[config.mk]
export PLATFORM = ihp-sg13g2
export DESIGN_NAME = edge_detection_frame_ctrl
export DESIGN_NICKNAME = d
export VERILOG_FILES = /design/src/rtl/edge_detection_pkg.sv /design/src/rtl/edge_detection_frame_ctrl.sv
export SDC_FILE = /design/constraint.sdc
export NUM_CORES = 1
export LEC_CHECK = 0
export BUFFER_PORTS_ARGS = -buffer_cell sg13g2_buf_2
export CORE_MARGIN = 24
export CORE_UTILIZATION = 35
export DETAILED_ROUTE_END_ITERATION = 10
export GPL_ROUTABILITY_DRIVEN = 1
export GPL_TIMING_DRIVEN = 0
export PLACE_DENSITY = 0.55
export REMOVE_ABC_BUFFERS = 1
export SKIP_LAST_GASP = 1
export SYNTH_ARGS = -nofsm -noshare
export SYNTH_HDL_FRONTEND = slang
export SYNTH_SLANG_ARGS = --single-unit
[constraint.sdc]
create_clock -name I_CORE_CLK -period 0.9 [get_ports I_CORE_CLK]
set_input_delay 0.09 -clock I_CORE_CLK [delete_from_list [all_inputs] [get_ports I_CORE_CLK]]
set_output_delay 0.09 -clock I_CORE_CLK [all_outputs]
set_load 0.03 [all_outputs]
[src/rtl/edge_detection_pkg.sv]
// Shared types and constants for the edge-detection datapath.
// Used by the frame controller, the line buffers and the convolution stage.
package edge_detection_pkg;

    localparam int unsigned NUM_LINE_BUFS    = 3;
    localparam int unsigned DEFAULT_MAX_COLS = 1024;
    localparam int unsigned DEFAULT_MAX_ROWS = 768;

    typedef enum logic [2:0] {
        ST_IDLE,
        ST_VSYNC,
        ST_VBLANK,
        ST_ACTIVE,
        ST_HBLANK
    } state_t;

    // Next line buffer in the 0 -> 1 -> 2 -> 0 rotation
    function automatic logic [1:0] next_lb_sel(input logic [1:0] sel);
        return (32'(sel) >= NUM_LINE_BUFS - 1) ? 2'd0 : sel + 2'd1;
    endfunction

endpackage

[src/rtl/edge_detection_frame_ctrl.sv]
// Frame/line sequencer: tracks video timing, generates pixel coordinates,
// drives the rotating line-buffer write port and flags complete 3x3 windows.
// Optional per-frame line-length check: define EDGE_DETECTION_LINE_CHECK_EN.
module edge_detection_frame_ctrl
    import edge_detection_pkg::*;
#(
    parameter int unsigned MAX_COLS = DEFAULT_MAX_COLS,
    parameter int unsigned MAX_ROWS = DEFAULT_MAX_ROWS,
    parameter int unsigned COL_W    = $clog2(MAX_COLS),
    parameter int unsigned ROW_W    = $clog2(MAX_ROWS)
) (
    input  logic             I_CORE_CLK,
    input  logic             I_RST,
    input  logic             I_PIX_STB,
    input  logic             I_VSYNC,
    input  logic             I_HSYNC,
    input  logic             I_DE,
    output logic             O_LB_WR_EN,
    output logic [COL_W-1:0] O_LB_WR_ADDR,
    output logic [1:0]       O_LB_SEL,
    output logic [ROW_W-1:0] O_ROW,
    output logic             O_WIN_VALID,
    output logic             O_FRAME_START,
    output logic             O_LINE_END,
    output logic             O_ERR
);

    // Column count is one bit wider so a full line (MAX_COLS pixels) is representable
    localparam int unsigned      CNT_W     = COL_W + 1;
    localparam logic [CNT_W-1:0] COL_LIMIT = CNT_W'(MAX_COLS);
    localparam logic [ROW_W-1:0] ROW_LAST  = ROW_W'(MAX_ROWS - 1);

    state_t           state;
    logic [CNT_W-1:0] col_cnt;
    logic             pix_write_c;
    logic             win_ok_c;
    logic             unused_hsync;

`ifdef EDGE_DETECTION_LINE_CHECK_EN
    logic [CNT_W-1:0] frame_width;
    logic [CNT_W-1:0] line_len;
    logic             first_done;
`endif

    // Sync polarity is carried for observability only; timing uses VSYNC/DE
    assign unused_hsync = I_HSYNC;

    // Pixel accepted this strobe: DE inside a frame and not overridden by VSYNC
    assign pix_write_c = I_PIX_STB && !I_VSYNC && I_DE &&
                         ((state == ST_VBLANK) || (state == ST_HBLANK) || (state == ST_ACTIVE));

    // Two earlier rows and two earlier columns exist, so the 3x3 window is full
    assign win_ok_c = (O_ROW >= ROW_W'(2)) && (col_cnt >= CNT_W'(2));

    // Timing FSM, coordinate counters, buffer rotation and error tracking
    always_ff @(posedge I_CORE_CLK) begin
        if (I_RST) begin
            state         <= ST_IDLE;
            col_cnt       <= '0;
            O_LB_WR_EN    <= 1'b0;
            O_LB_WR_ADDR  <= '0;
            O_LB_SEL      <= '0;
            O_ROW         <= '0;
            O_WIN_VALID   <= 1'b0;
            O_FRAME_START <= 1'b0;
            O_LINE_END    <= 1'b0;
            O_ERR         <= 1'b0;
`ifdef EDGE_DETECTION_LINE_CHECK_EN
            frame_width   <= '0;
            line_len      <= '0;
            first_done    <= 1'b0;
`endif
        end else begin
            O_LB_WR_EN    <= 1'b0;
            O_WIN_VALID   <= 1'b0;
            O_FRAME_START <= 1'b0;
            O_LINE_END    <= 1'b0;

            if (I_PIX_STB) begin
                if (I_VSYNC) begin
                    // Any partial line is dropped without a line-end
                    state <= ST_VSYNC;
                end else begin
                    case (state)
                        ST_VSYNC: begin
                            state         <= ST_VBLANK;
                            O_FRAME_START <= 1'b1;
                            O_ROW         <= '0;
                            O_LB_SEL      <= '0;
                            O_ERR         <= 1'b0;
                            col_cnt       <= '0;
`ifdef EDGE_DETECTION_LINE_CHECK_EN
                            first_done    <= 1'b0;
`endif
                        end
                        ST_VBLANK, ST_HBLANK: begin
                            if (I_DE) begin
                                state <= ST_ACTIVE;
                            end
                        end
                        ST_ACTIVE: begin
                            if (!I_DE) begin
                                state      <= ST_HBLANK;
                                O_LINE_END <= 1'b1;
                                if (O_ROW == ROW_LAST) begin
                                    O_ERR <= 1'b1;
                                end else begin
                                    O_ROW <= O_ROW + ROW_W'(1);
                                end
                                O_LB_SEL <= next_lb_sel(O_LB_SEL);
                                col_cnt  <= '0;
`ifdef EDGE_DETECTION_LINE_CHECK_EN
                                line_len <= col_cnt;
`endif
                            end
                        end
                        default: ;
                    endcase
                end
            end

            // Line-buffer write; pixels beyond the last column are dropped
            if (pix_write_c) begin
                if (col_cnt < COL_LIMIT) begin
                    O_LB_WR_EN   <= 1'b1;
                    O_LB_WR_ADDR <= COL_W'(col_cnt);
                    O_WIN_VALID  <= win_ok_c;
                    col_cnt      <= col_cnt + CNT_W'(1);
                end else begin
                    O_ERR <= 1'b1;
                end
            end

`ifdef EDGE_DETECTION_LINE_CHECK_EN
            // First line sets the frame width; later lines must match it
            if (O_LINE_END) begin
                if (!first_done) begin
                    frame_width <= line_len;
                    first_done  <= 1'b1;
                end else if (line_len != frame_width) begin
                    O_ERR <= 1'b1;
                end
            end
`endif
        end
    end

endmodule

==> results of run 1 <==
[power groups by stage]
stage	clock (uW)	combinational (uW)	sequential, uW
after detailed placement	0	107	2500
after global routing	948	192	2470
after floorplan	0	61.4	2500
final	836	175	2470
after CTS	862	161	2470
after global placement	0	98.4	2500
[layer usage]
metal / GRT usage / up-vias / wire length, um
Metal1: - / 1093 / -
Metal2: 0.124 / 897 / 4460
Metal3: 0.0723 / 48 / 3590
Metal4: 0 / 0 / 257
Metal5: 0 / - / 0
[through the flow]
| step | hold slack [ps] | utilization | cells |
|---|---|---|---|
| 6_report | 79.1 | 0.510 | 378 |
| 2_1_floorplan | 143 | - | 266 |
| 5_1_grt | 70.6 | 0.510 | 378 |
| 4_1_cts | 71.2 | 0.496 | 367 |
| 3_5_place_dp | 297 | 0.416 | 310 |
| 3_3_place_gp | 293 | 0.407 | 297 |
[logic make-up (layout without fill, tap and decap cells)]
family          count (synthesis)  count (layout)
xor+xnor                        6               6
flops                          41              41
compound gates                 51              51
mux                             2               2
buf+inv                        17             118
simple gates                  119             119
other cells                     1              41
[area by class of cell]
cell class	count	area, um^2
Clock buffer	9	131
Clock inverter	7	38.1
Fill cell	678	5260
Inverter	6	32.7
Multi-Input combinational cell	178	1910
Sequential cell	41	2040
Tie cell	41	298
Timing Repair Buffer	96	1030
[state kept, by name, summed over array words and instances (netlist names)]
name / cells
O_FRAME_START: 1
O_ROW: 10
O_WIN_VALID: 1
O_LB_SEL: 2
O_LB_WR_EN: 1
O_ERR: 1
O_LINE_END: 1
state: 3
O_LB_WR_ADDR: 10
col_cnt: 11
[final timing paths]
check                   from         endpoint  cells past startpoint
min reg2reg  O_LB_WR_ADDR[8]  O_LB_WR_ADDR[8]                      2
max                 state[1]      O_WIN_VALID                      7
min                I_PIX_STB         state[0]                      3
max reg2reg         state[1]      O_WIN_VALID                      7
[critical path: cells and delay by family, from the launching register on]
family	cells	cell delay (ps)
buffers and inverters	2	230
DFF	1	220
AOI/OAI and AO/OA	1	50
and+or+nand+nor	4	460
[cell usage after synthesis, drive strengths merged]
cell,count
nor4,9
nor2b,8
nor2,19
and2,8
o21ai,17
nor3,4
tiehi,1
nand4,3
nand2b,15
mux2,2
or2,1
inv,6
and3,9
nand3,10
a21o,4
xnor2,6
a221oi,2
buf,11
a21oi,24
nand2,24
and4,2
nand3b,7
dfrbpq,41
a22oi,4
[repair_timing]
item,4_1_cts,5_1_grt
hold endpoints to repair,0,0
pin swaps,31,18
endpoints found under the setup margin,39,40
gates resized for setup,78,14
setup buffers,42,12
==> out/metrics.csv, run 1 <==
metric;value;unit
status;finished with violations;
violations;negative setup slack;
fanout_violations;0;
cts_tree;done;
synth_top_cell_by_area;dfrbpq_1;
cts_max_level;3;
postCtsHoldBufs;0;
postRouteAntennaNets;0;
io_buffers;31;
core-area;10700;um^2
routed_wl;8310;um
end_kind;register;
clock.fmax;0.930;GHz
crit_type;reg -> reg;
internal_power;2930;uW
yosys.area_share.simple;0.288;
synth_cell_type_count;31;
clock-sinks;41;
insertion_delay;230;ps
grt_max_degree;9;
drc_errors;0;
slowest_delay;220;ps
ys_seq_elements;41;
die-area;23600;um^2
arrival;1190;ps
cts_root_buf;buf_4;
tightest_slew;215;ps
yosys_warnings;1;
switching_share;0.157;
rsz0062_at_grt;yes;
skew;7.69;ps
hold_class;in -> reg;
first_pass_iters;4;
yosys.area.top_type_share;0.515;
placed_cell_area;4460;um^2
io_pins;33;
final_cell_mix;43 x buf_2, 41 x tiehi, 35 x buf_1;
p_per_area;637;nW/um^2
clock_path_buffers;2;
gr-usage-all-layers;0.0477;
postLayoutCellArea;5470;um^2
synth_compound_area_frac;0.128;
path_cells;nor2b_2 > a21oi_2 > buf_8 > nor3_2 > buf_2 > and2_1 > and3_1;
slew_headroom;0.914;
peakVddDrop;0.00660;V
pwr-share-seq;0.710;
place_ws;-612;ps
drt_iter0_markers;115;
ys_top_cells_by_area;dfrbpq_1 52%, a21oi_1 5.4%, nand2_1 4.3%;
power;3480;uW
die_h;154;um
n_tap_cell;0;
rows;27;
antenna_found_initial;0;
synthCells;237;
final_nets;379;
gp_congestion;0.486;
critPathLaunchType;register;
period_share;1.19;
critPathRequiredTime;1010;ps
rrSetupSlack;-180;ps
critPathMaxFanout;4;
synthToLayoutAreaGrowth;40.3;%
muxShareOfSynthArea;0.00931;
synth_comb_area_leader;simple AND/OR/NAND/NOR gates;
layout_commonest_cell;buf_2;
critPathSlowestCell;dfrbpq_2;
setup_violations;40;
clkTransAtPathRegs;50;ps
grt_overflow_total;0;
syn_area_per_cell;16.5;um^2
wl_per_cell;22.0;um
drive_gt1_frac;0.344;
seq_area_frac_synth;0.515;
initial_core_util;0.363;
cts-buffers-inserted;9;
grt_pass1_wl;12700;um
first_global_vias;2035;
finalHoldViolCount;0;
drv_cap;0;
vias;2038;
clkPwrFrac;0.240;
p_comb_frac;0.050;
die_w;154;um
p_switching;548;uW
final.min_clock_period;1080;ps
antennaDiodeCount;0;
leakage;0.349;uW
hpwl;5520;um
syn_area;3900;um^2
synth-xor-area-share;0.0223;
fin_tns_setup;-5030;ps
drv_slew;0;
worst_slack;-175;ps
via_per_inst;5.39;
Power figures use the tool's default switching activity.
==> inputs of run 2 (changes only) <==
Settings changed: PLACE_DENSITY 0.55 to 0.67.
==> run 2 against run 1 <==
The run still ends with negative setup slack unresolved. Critical path depth grew 1. Setup slack gained 6.1 ps. Sequential power is essentially flat. Sequential share of layout area grew 0.61 points. Clock-buffer cell count is the same. Register-to-register slack is essentially flat. Die area is the same. Worst hold slack gained 8.8 ps. Total power shrank 0.52%. Critical path type unchanged. Largest power group unchanged.
==> out/metrics.csv, run 2 (synthesis results as in run 1) <==
metric;value;unit;change
drive_gt1_frac;0.336;;-0.00787
tightest_slew;197;ps;-18.4 ps
insertion_delay;220;ps;about the same
die_h;154;um;unchanged
grt_pass1_wl;12700;um;-0.17%
layout_commonest_cell;buf_2;;
synthToLayoutAreaGrowth;38.0;%;
io_buffers;31;;unchanged
leakage;0.362;uW;+3.6%
first_pass_iters;4;;unchanged
drc_errors;0;;unchanged
top_register;col_cnt;;
power;3470;uW;-0.52%
slew_headroom;0.922;;+0.00735
antenna_found_initial;0;;unchanged
grt_max_degree;9;;unchanged
peakVddDrop;0.00537;V;-19%
final_nets;370;;-2.4%
grt_overflow_total;0;;unchanged
critPathSlowestCell;dfrbpq_2;;
postRouteAntennaNets;0;;unchanged
clock.fmax;0.935;GHz;+0.57%
gp_congestion;0.473;;-2.6%
first_global_vias;1963;;-3.5%
routed_wl;8060;um;-3.0%
multi_input_area;1920;um^2;+0.57%
via_per_inst;5.55;;+3.0%
top_regs;col_cnt x11, O_LB_WR_ADDR x10, O_ROW x10;;
postCtsHoldBufs;0;;unchanged
cts_max_level;3;;unchanged
period_share;1.19;;-0.00672
path_cells;nor2b_2 > a21oi_2 > buf_8 > nor3_2 > buf_2 > buf_8 > nand2_1 > a21oi_1;;
hold_class;in -> reg;;
critPathLaunchType;register;;
cts_root_buf;buf_4;;
vias;2049;;+0.54%
slowest_delay;200;ps;-20 ps
drv_cap;0;;unchanged
finalHoldViolCount;0;;unchanged
arrival;1160;ps;-30 ps
antennaDiodeCount;0;;unchanged
ff_latch_area;2030;um^2;about the same
cts_tree;done;;
gr-usage-all-layers;0.0470;;-0.000629
clkTransAtPathRegs;50;ps;about the same
final_cell_mix;43 x buf_2, 41 x tiehi, 29 x buf_1;;
end_kind;register;;
clock_path_buffers;2;;unchanged
setup_violations;39;;-2.5%
rows;27;;unchanged
crit_type;reg -> reg;;
crit_top_cell;buf_8;;
rsz0062_at_grt;yes;;
initial_core_util;0.363;;unchanged
worst_slack;-169;ps;+6.05 ps
nFillCells;632;;-6.8%
die-area;23600;um^2;unchanged
core-area;10700;um^2;unchanged
clock-sinks;41;;unchanged
cts-buffers-inserted;9;;unchanged
die_w;154;um;unchanged
wl_per_cell;21.8;um;-0.58%
hpwl;5370;um;-2.7%
n_tap_cell;0;;unchanged
p_per_area;644;nW/um^2;+1.2%
fin_tns_setup;-4590;ps;+436 ps
largest_reg_flops;11;;unchanged
final.min_clock_period;1070;ps;-6.05 ps
critPathMaxFanout;8;;+4
fanout_violations;0;;unchanged
drt_iter0_markers;160;;+39%
final_core_util;0.501;;-0.00862
io_pins;33;;unchanged
status;finished with violations;;
violations;negative setup slack;;
critPathRequiredTime;990;ps;-20 ps
drv_slew;0;;unchanged
skew;6.75;ps;-0.941 ps
-- run 2: worst max-delay path, delay by kind of cell, from the launching register on --
kind                   cells  cell delay, ps
AO/OA/AOI/OAI              2             120
buffers and inverters      3             320
flip-flops                 1             200
AND/OR/NAND/NOR            3             300
-- run 2: final cells by class --
type / instances / share of cell area
Sequential cell: 41 / 0.378
Timing Repair Buffer: 87 / 0.173
Clock inverter: 7 / 0.00708
Inverter: 6 / 0.00607
Multi-Input combinational cell: 178 / 0.356
Clock buffer: 9 / 0.0243
Tie cell: 41 / 0.0553
-- run 2: metal layers --
| layer | wire length (um) | GRT usage | up-vias |
|---|---|---|---|
| Metal1 | - | - | 1072 |
| Metal2 | 4510 | 0.129 | 910 |
| Metal3 | 3180 | 0.0663 | 65 |
| Metal4 | 345 | 0 | 2 |
| Metal5 | 27 | 0 | - |
-- run 2: final timing paths --
check | endpoint | slack [ps] | from | cells after the start
max | O_LB_WR_ADDR[7] | -170 | state[1] | 8
min | state[0] | 90 | I_PIX_STB | 3
max reg2reg | O_LB_WR_ADDR[7] | -170 | state[1] | 8
min reg2reg | O_LB_WR_ADDR[0] | 300 | O_LB_WR_ADDR[0] | 2
-- run 2: what timing repair did --
item,in CTS,in global routing
setup endpoints to repair,39,40
resized for setup,60,21
setup buffers,40,7
pin swaps,35,13
-- run 2: metrics by stage --
step | worst slack (ps) | area [um^2] | std cells | hold slack (ps)
4_1_cts | -152 | 5250 | 365 | 73.0
6_report | -169 | 5380 | 369 | 87.9
3_5_place_dp | -560 | 4460 | 310 | 295
5_1_grt | -252 | 5380 | 369 | 78.9
2_1_floorplan | -320 | 4080 | 266 | 143
3_3_place_gp | -616 | 4370 | 297 | 294
-- run 2: where the power goes --
part	switching, uW	internal [uW]
Combinational	98.2	72.4
Clock	432	391
Sequential	3.33	2470
==> inputs of run 3 (changes only) <==
Settings changed: PLACE_DENSITY 0.67 to not set.
==> run 3 against run 2 <==
The run still ends with negative setup slack unresolved. Final area decreased by 0.20%. Critical path depth is the same. Non-clock buffer count up 22. Clock power rose by 1%. Setup slack got worse by 17 ps. Total power decreased by 0.36%. Clock skew rose by 1.9 ps. Via count grew 2.0%. Sequential power about the same. Global-route usage is 0.080 points lower. First-iteration DRC count decreased by 3.8%. Cell count up 6.0%. Critical path type unchanged.
==> out/metrics.csv, run 3 (synthesis results as in run 1) <==
metric;value;unit;change
clock-sinks;41;;unchanged
skew;8.60;ps;+1.85 ps
clock.fmax;0.920;GHz;-1.6%
peakVddDrop;0.00643;V;+20%
leakage;0.360;uW;-0.42%
hpwl;5510;um;+2.5%
die-area;23600;um^2;unchanged
r2r_cells;8;;unchanged
gp_congestion;0.483;;+2.1%
top_register;col_cnt;;
drc_errors;0;;unchanged
routed_wl;8270;um;+2.6%
violations;negative setup slack;;
grt_max_degree;9;;unchanged
finalHoldViolCount;0;;unchanged
final.min_clock_period;1090;ps;+17.5 ps
initial_core_util;0.363;;unchanged
cts_tree;done;;
period_share;1.21;;+0.0194
slew_headroom;0.916;;-0.00577
grt.busiest_layer;Metal2;;
critPathRequiredTime;1010;ps;+20 ps
core-area;10700;um^2;unchanged
via_per_inst;5.35;;-3.7%
die_w;154;um;unchanged
drt_iter0_markers;154;;-3.8%
worst_slack;-186;ps;-17.5 ps
drive_gt1_frac;0.263;;-0.0726
grt_pass1_wl;12400;um;-2.4%
antenna_found_initial;0;;unchanged
critPathLaunchType;register;;
gr-usage-all-layers;0.0462;;-0.000797
tightest_slew;211;ps;+14.5 ps
die_h;154;um;unchanged
use_metal2;0.130;;+0.000769
startpoint;state[1];;
timing.rr.start;state[1];;
clkTransAtPathRegs;50;ps;about the same
grt_overflow_total;0;;unchanged
wl_per_cell;21.1;um;-3.2%
status;finished with violations;;
fanout_violations;0;;unchanged
antennaDiodeCount;0;;unchanged
setup_violations;37;;-5.1%
clock_path_buffers;2;;unchanged
final_cell_mix;58 x buf_1, 41 x tiehi, 41 x buf_2;;
synthToLayoutAreaGrowth;37.7;%;
first_global_vias;1961;;-0.10%
largest_reg_flops;11;;unchanged
cts-buffers-inserted;9;;unchanged
grt_use_metal3;0.0629;;-0.00340
crit_type;reg -> reg;;
end_kind;register;;
crit_end;col_cnt[10];;
layout_commonest_cell;buf_1;;
rrSetupSlack;-190;ps;-20 ps
cts_root_buf;buf_4;;
rsz0062_at_grt;yes;;
critPathMaxFanout;6;;-2
hold_class;in -> reg;;
vias;2091;;+2.0%
hold_slack;78.9;ps;-9.06 ps
grt.metal4_usage;0;;unchanged
drv_cap;0;;unchanged
cts_max_level;3;;unchanged
n_tap_cell;0;;unchanged
place_ws;-588;ps;-27.2 ps
top_regs;col_cnt x11, O_LB_WR_ADDR x10, O_ROW x10;;
rows;27;;unchanged
insertion_delay;230;ps;about the same
drv_slew;0;;unchanged
final_nets;392;;+5.9%
io_pins;33;;unchanged
postRouteAntennaNets;0;;unchanged
first_pass_iters;4;;unchanged
r2r-end;col_cnt[10];;
arrival;1200;ps;+40 ps
p_per_area;643;nW/um^2;-0.16%
io_buffers;31;;unchanged
-- run 3: cell type report --
type	count	area (um^2)
Clock inverter	7	38.1
Multi-Input combinational cell	178	1830
Timing Repair Buffer	109	1000
Fill cell	632	5360
Clock buffer	9	131
Sequential cell	41	2040
Tie cell	41	298
Inverter	6	32.7
-- run 3: timing repair --
action                     4_1_cts  5_1_grt
setup buffers                   36       32
gates resized for setup         43       20
pin swaps                       16       14
setup endpoints to repair       39       39
hold buffers                     0        0
-- run 3: power breakdown --
group | internal (uW) | switching (uW) | total [uW]
clock | 391 | 441 | 832
sequential | 2470 | 4.25 | 2470
combinational | 56.7 | 91.6 | 148
total | 2920 | 536 | 3450
-- run 3: stage by stage --
step / instances / power (uW) / area [um^2] / util / setup TNS, ps
global route: 391 / 3570 / 5370 / 0.500 / -7140
CTS: 361 / 3460 / 5060 / 0.472 / -3930
detailed placement: 310 / 2610 / 4460 / 0.416 / -14050
finish: 391 / 3450 / 5370 / 0.500 / -4890
floorplan: 266 / 2560 / 4080 / - / -5000
global placement: 297 / 2600 / 4370 / 0.407 / -14070
-- run 3: worst min-delay path by stage --
stage	slack, ps	cells past startpoint	end	start
after floorplan	140	1	O_LB_WR_ADDR[0]	I_RST
after global placement	290	2	O_LB_WR_ADDR[2]	O_LB_WR_ADDR[2]
after detailed placement	300	2	O_LB_WR_ADDR[4]	O_LB_WR_ADDR[4]
after CTS	70	3	state[1]	I_PIX_STB
after global routing	60	3	state[1]	I_PIX_STB
final	80	3	state[0]	I_PIX_STB
-- run 3: critical path, cell delays in order (launching register included) --
cell and delay (ps):
dfrbpq_2 220, nor2b_2 130, a21oi_2 60, buf_8 90, buf_2 80, nor4_2 170, buf_1 130, a22oi_1 60
inv_1 30
-- run 3: metal layers --
layer | share of wire | wire length, um
Metal2 | 0.58 | 4820
Metal3 | 0.38 | 3160
Metal4 | 0.033 | 276
Metal5 | 0.00060 | 5
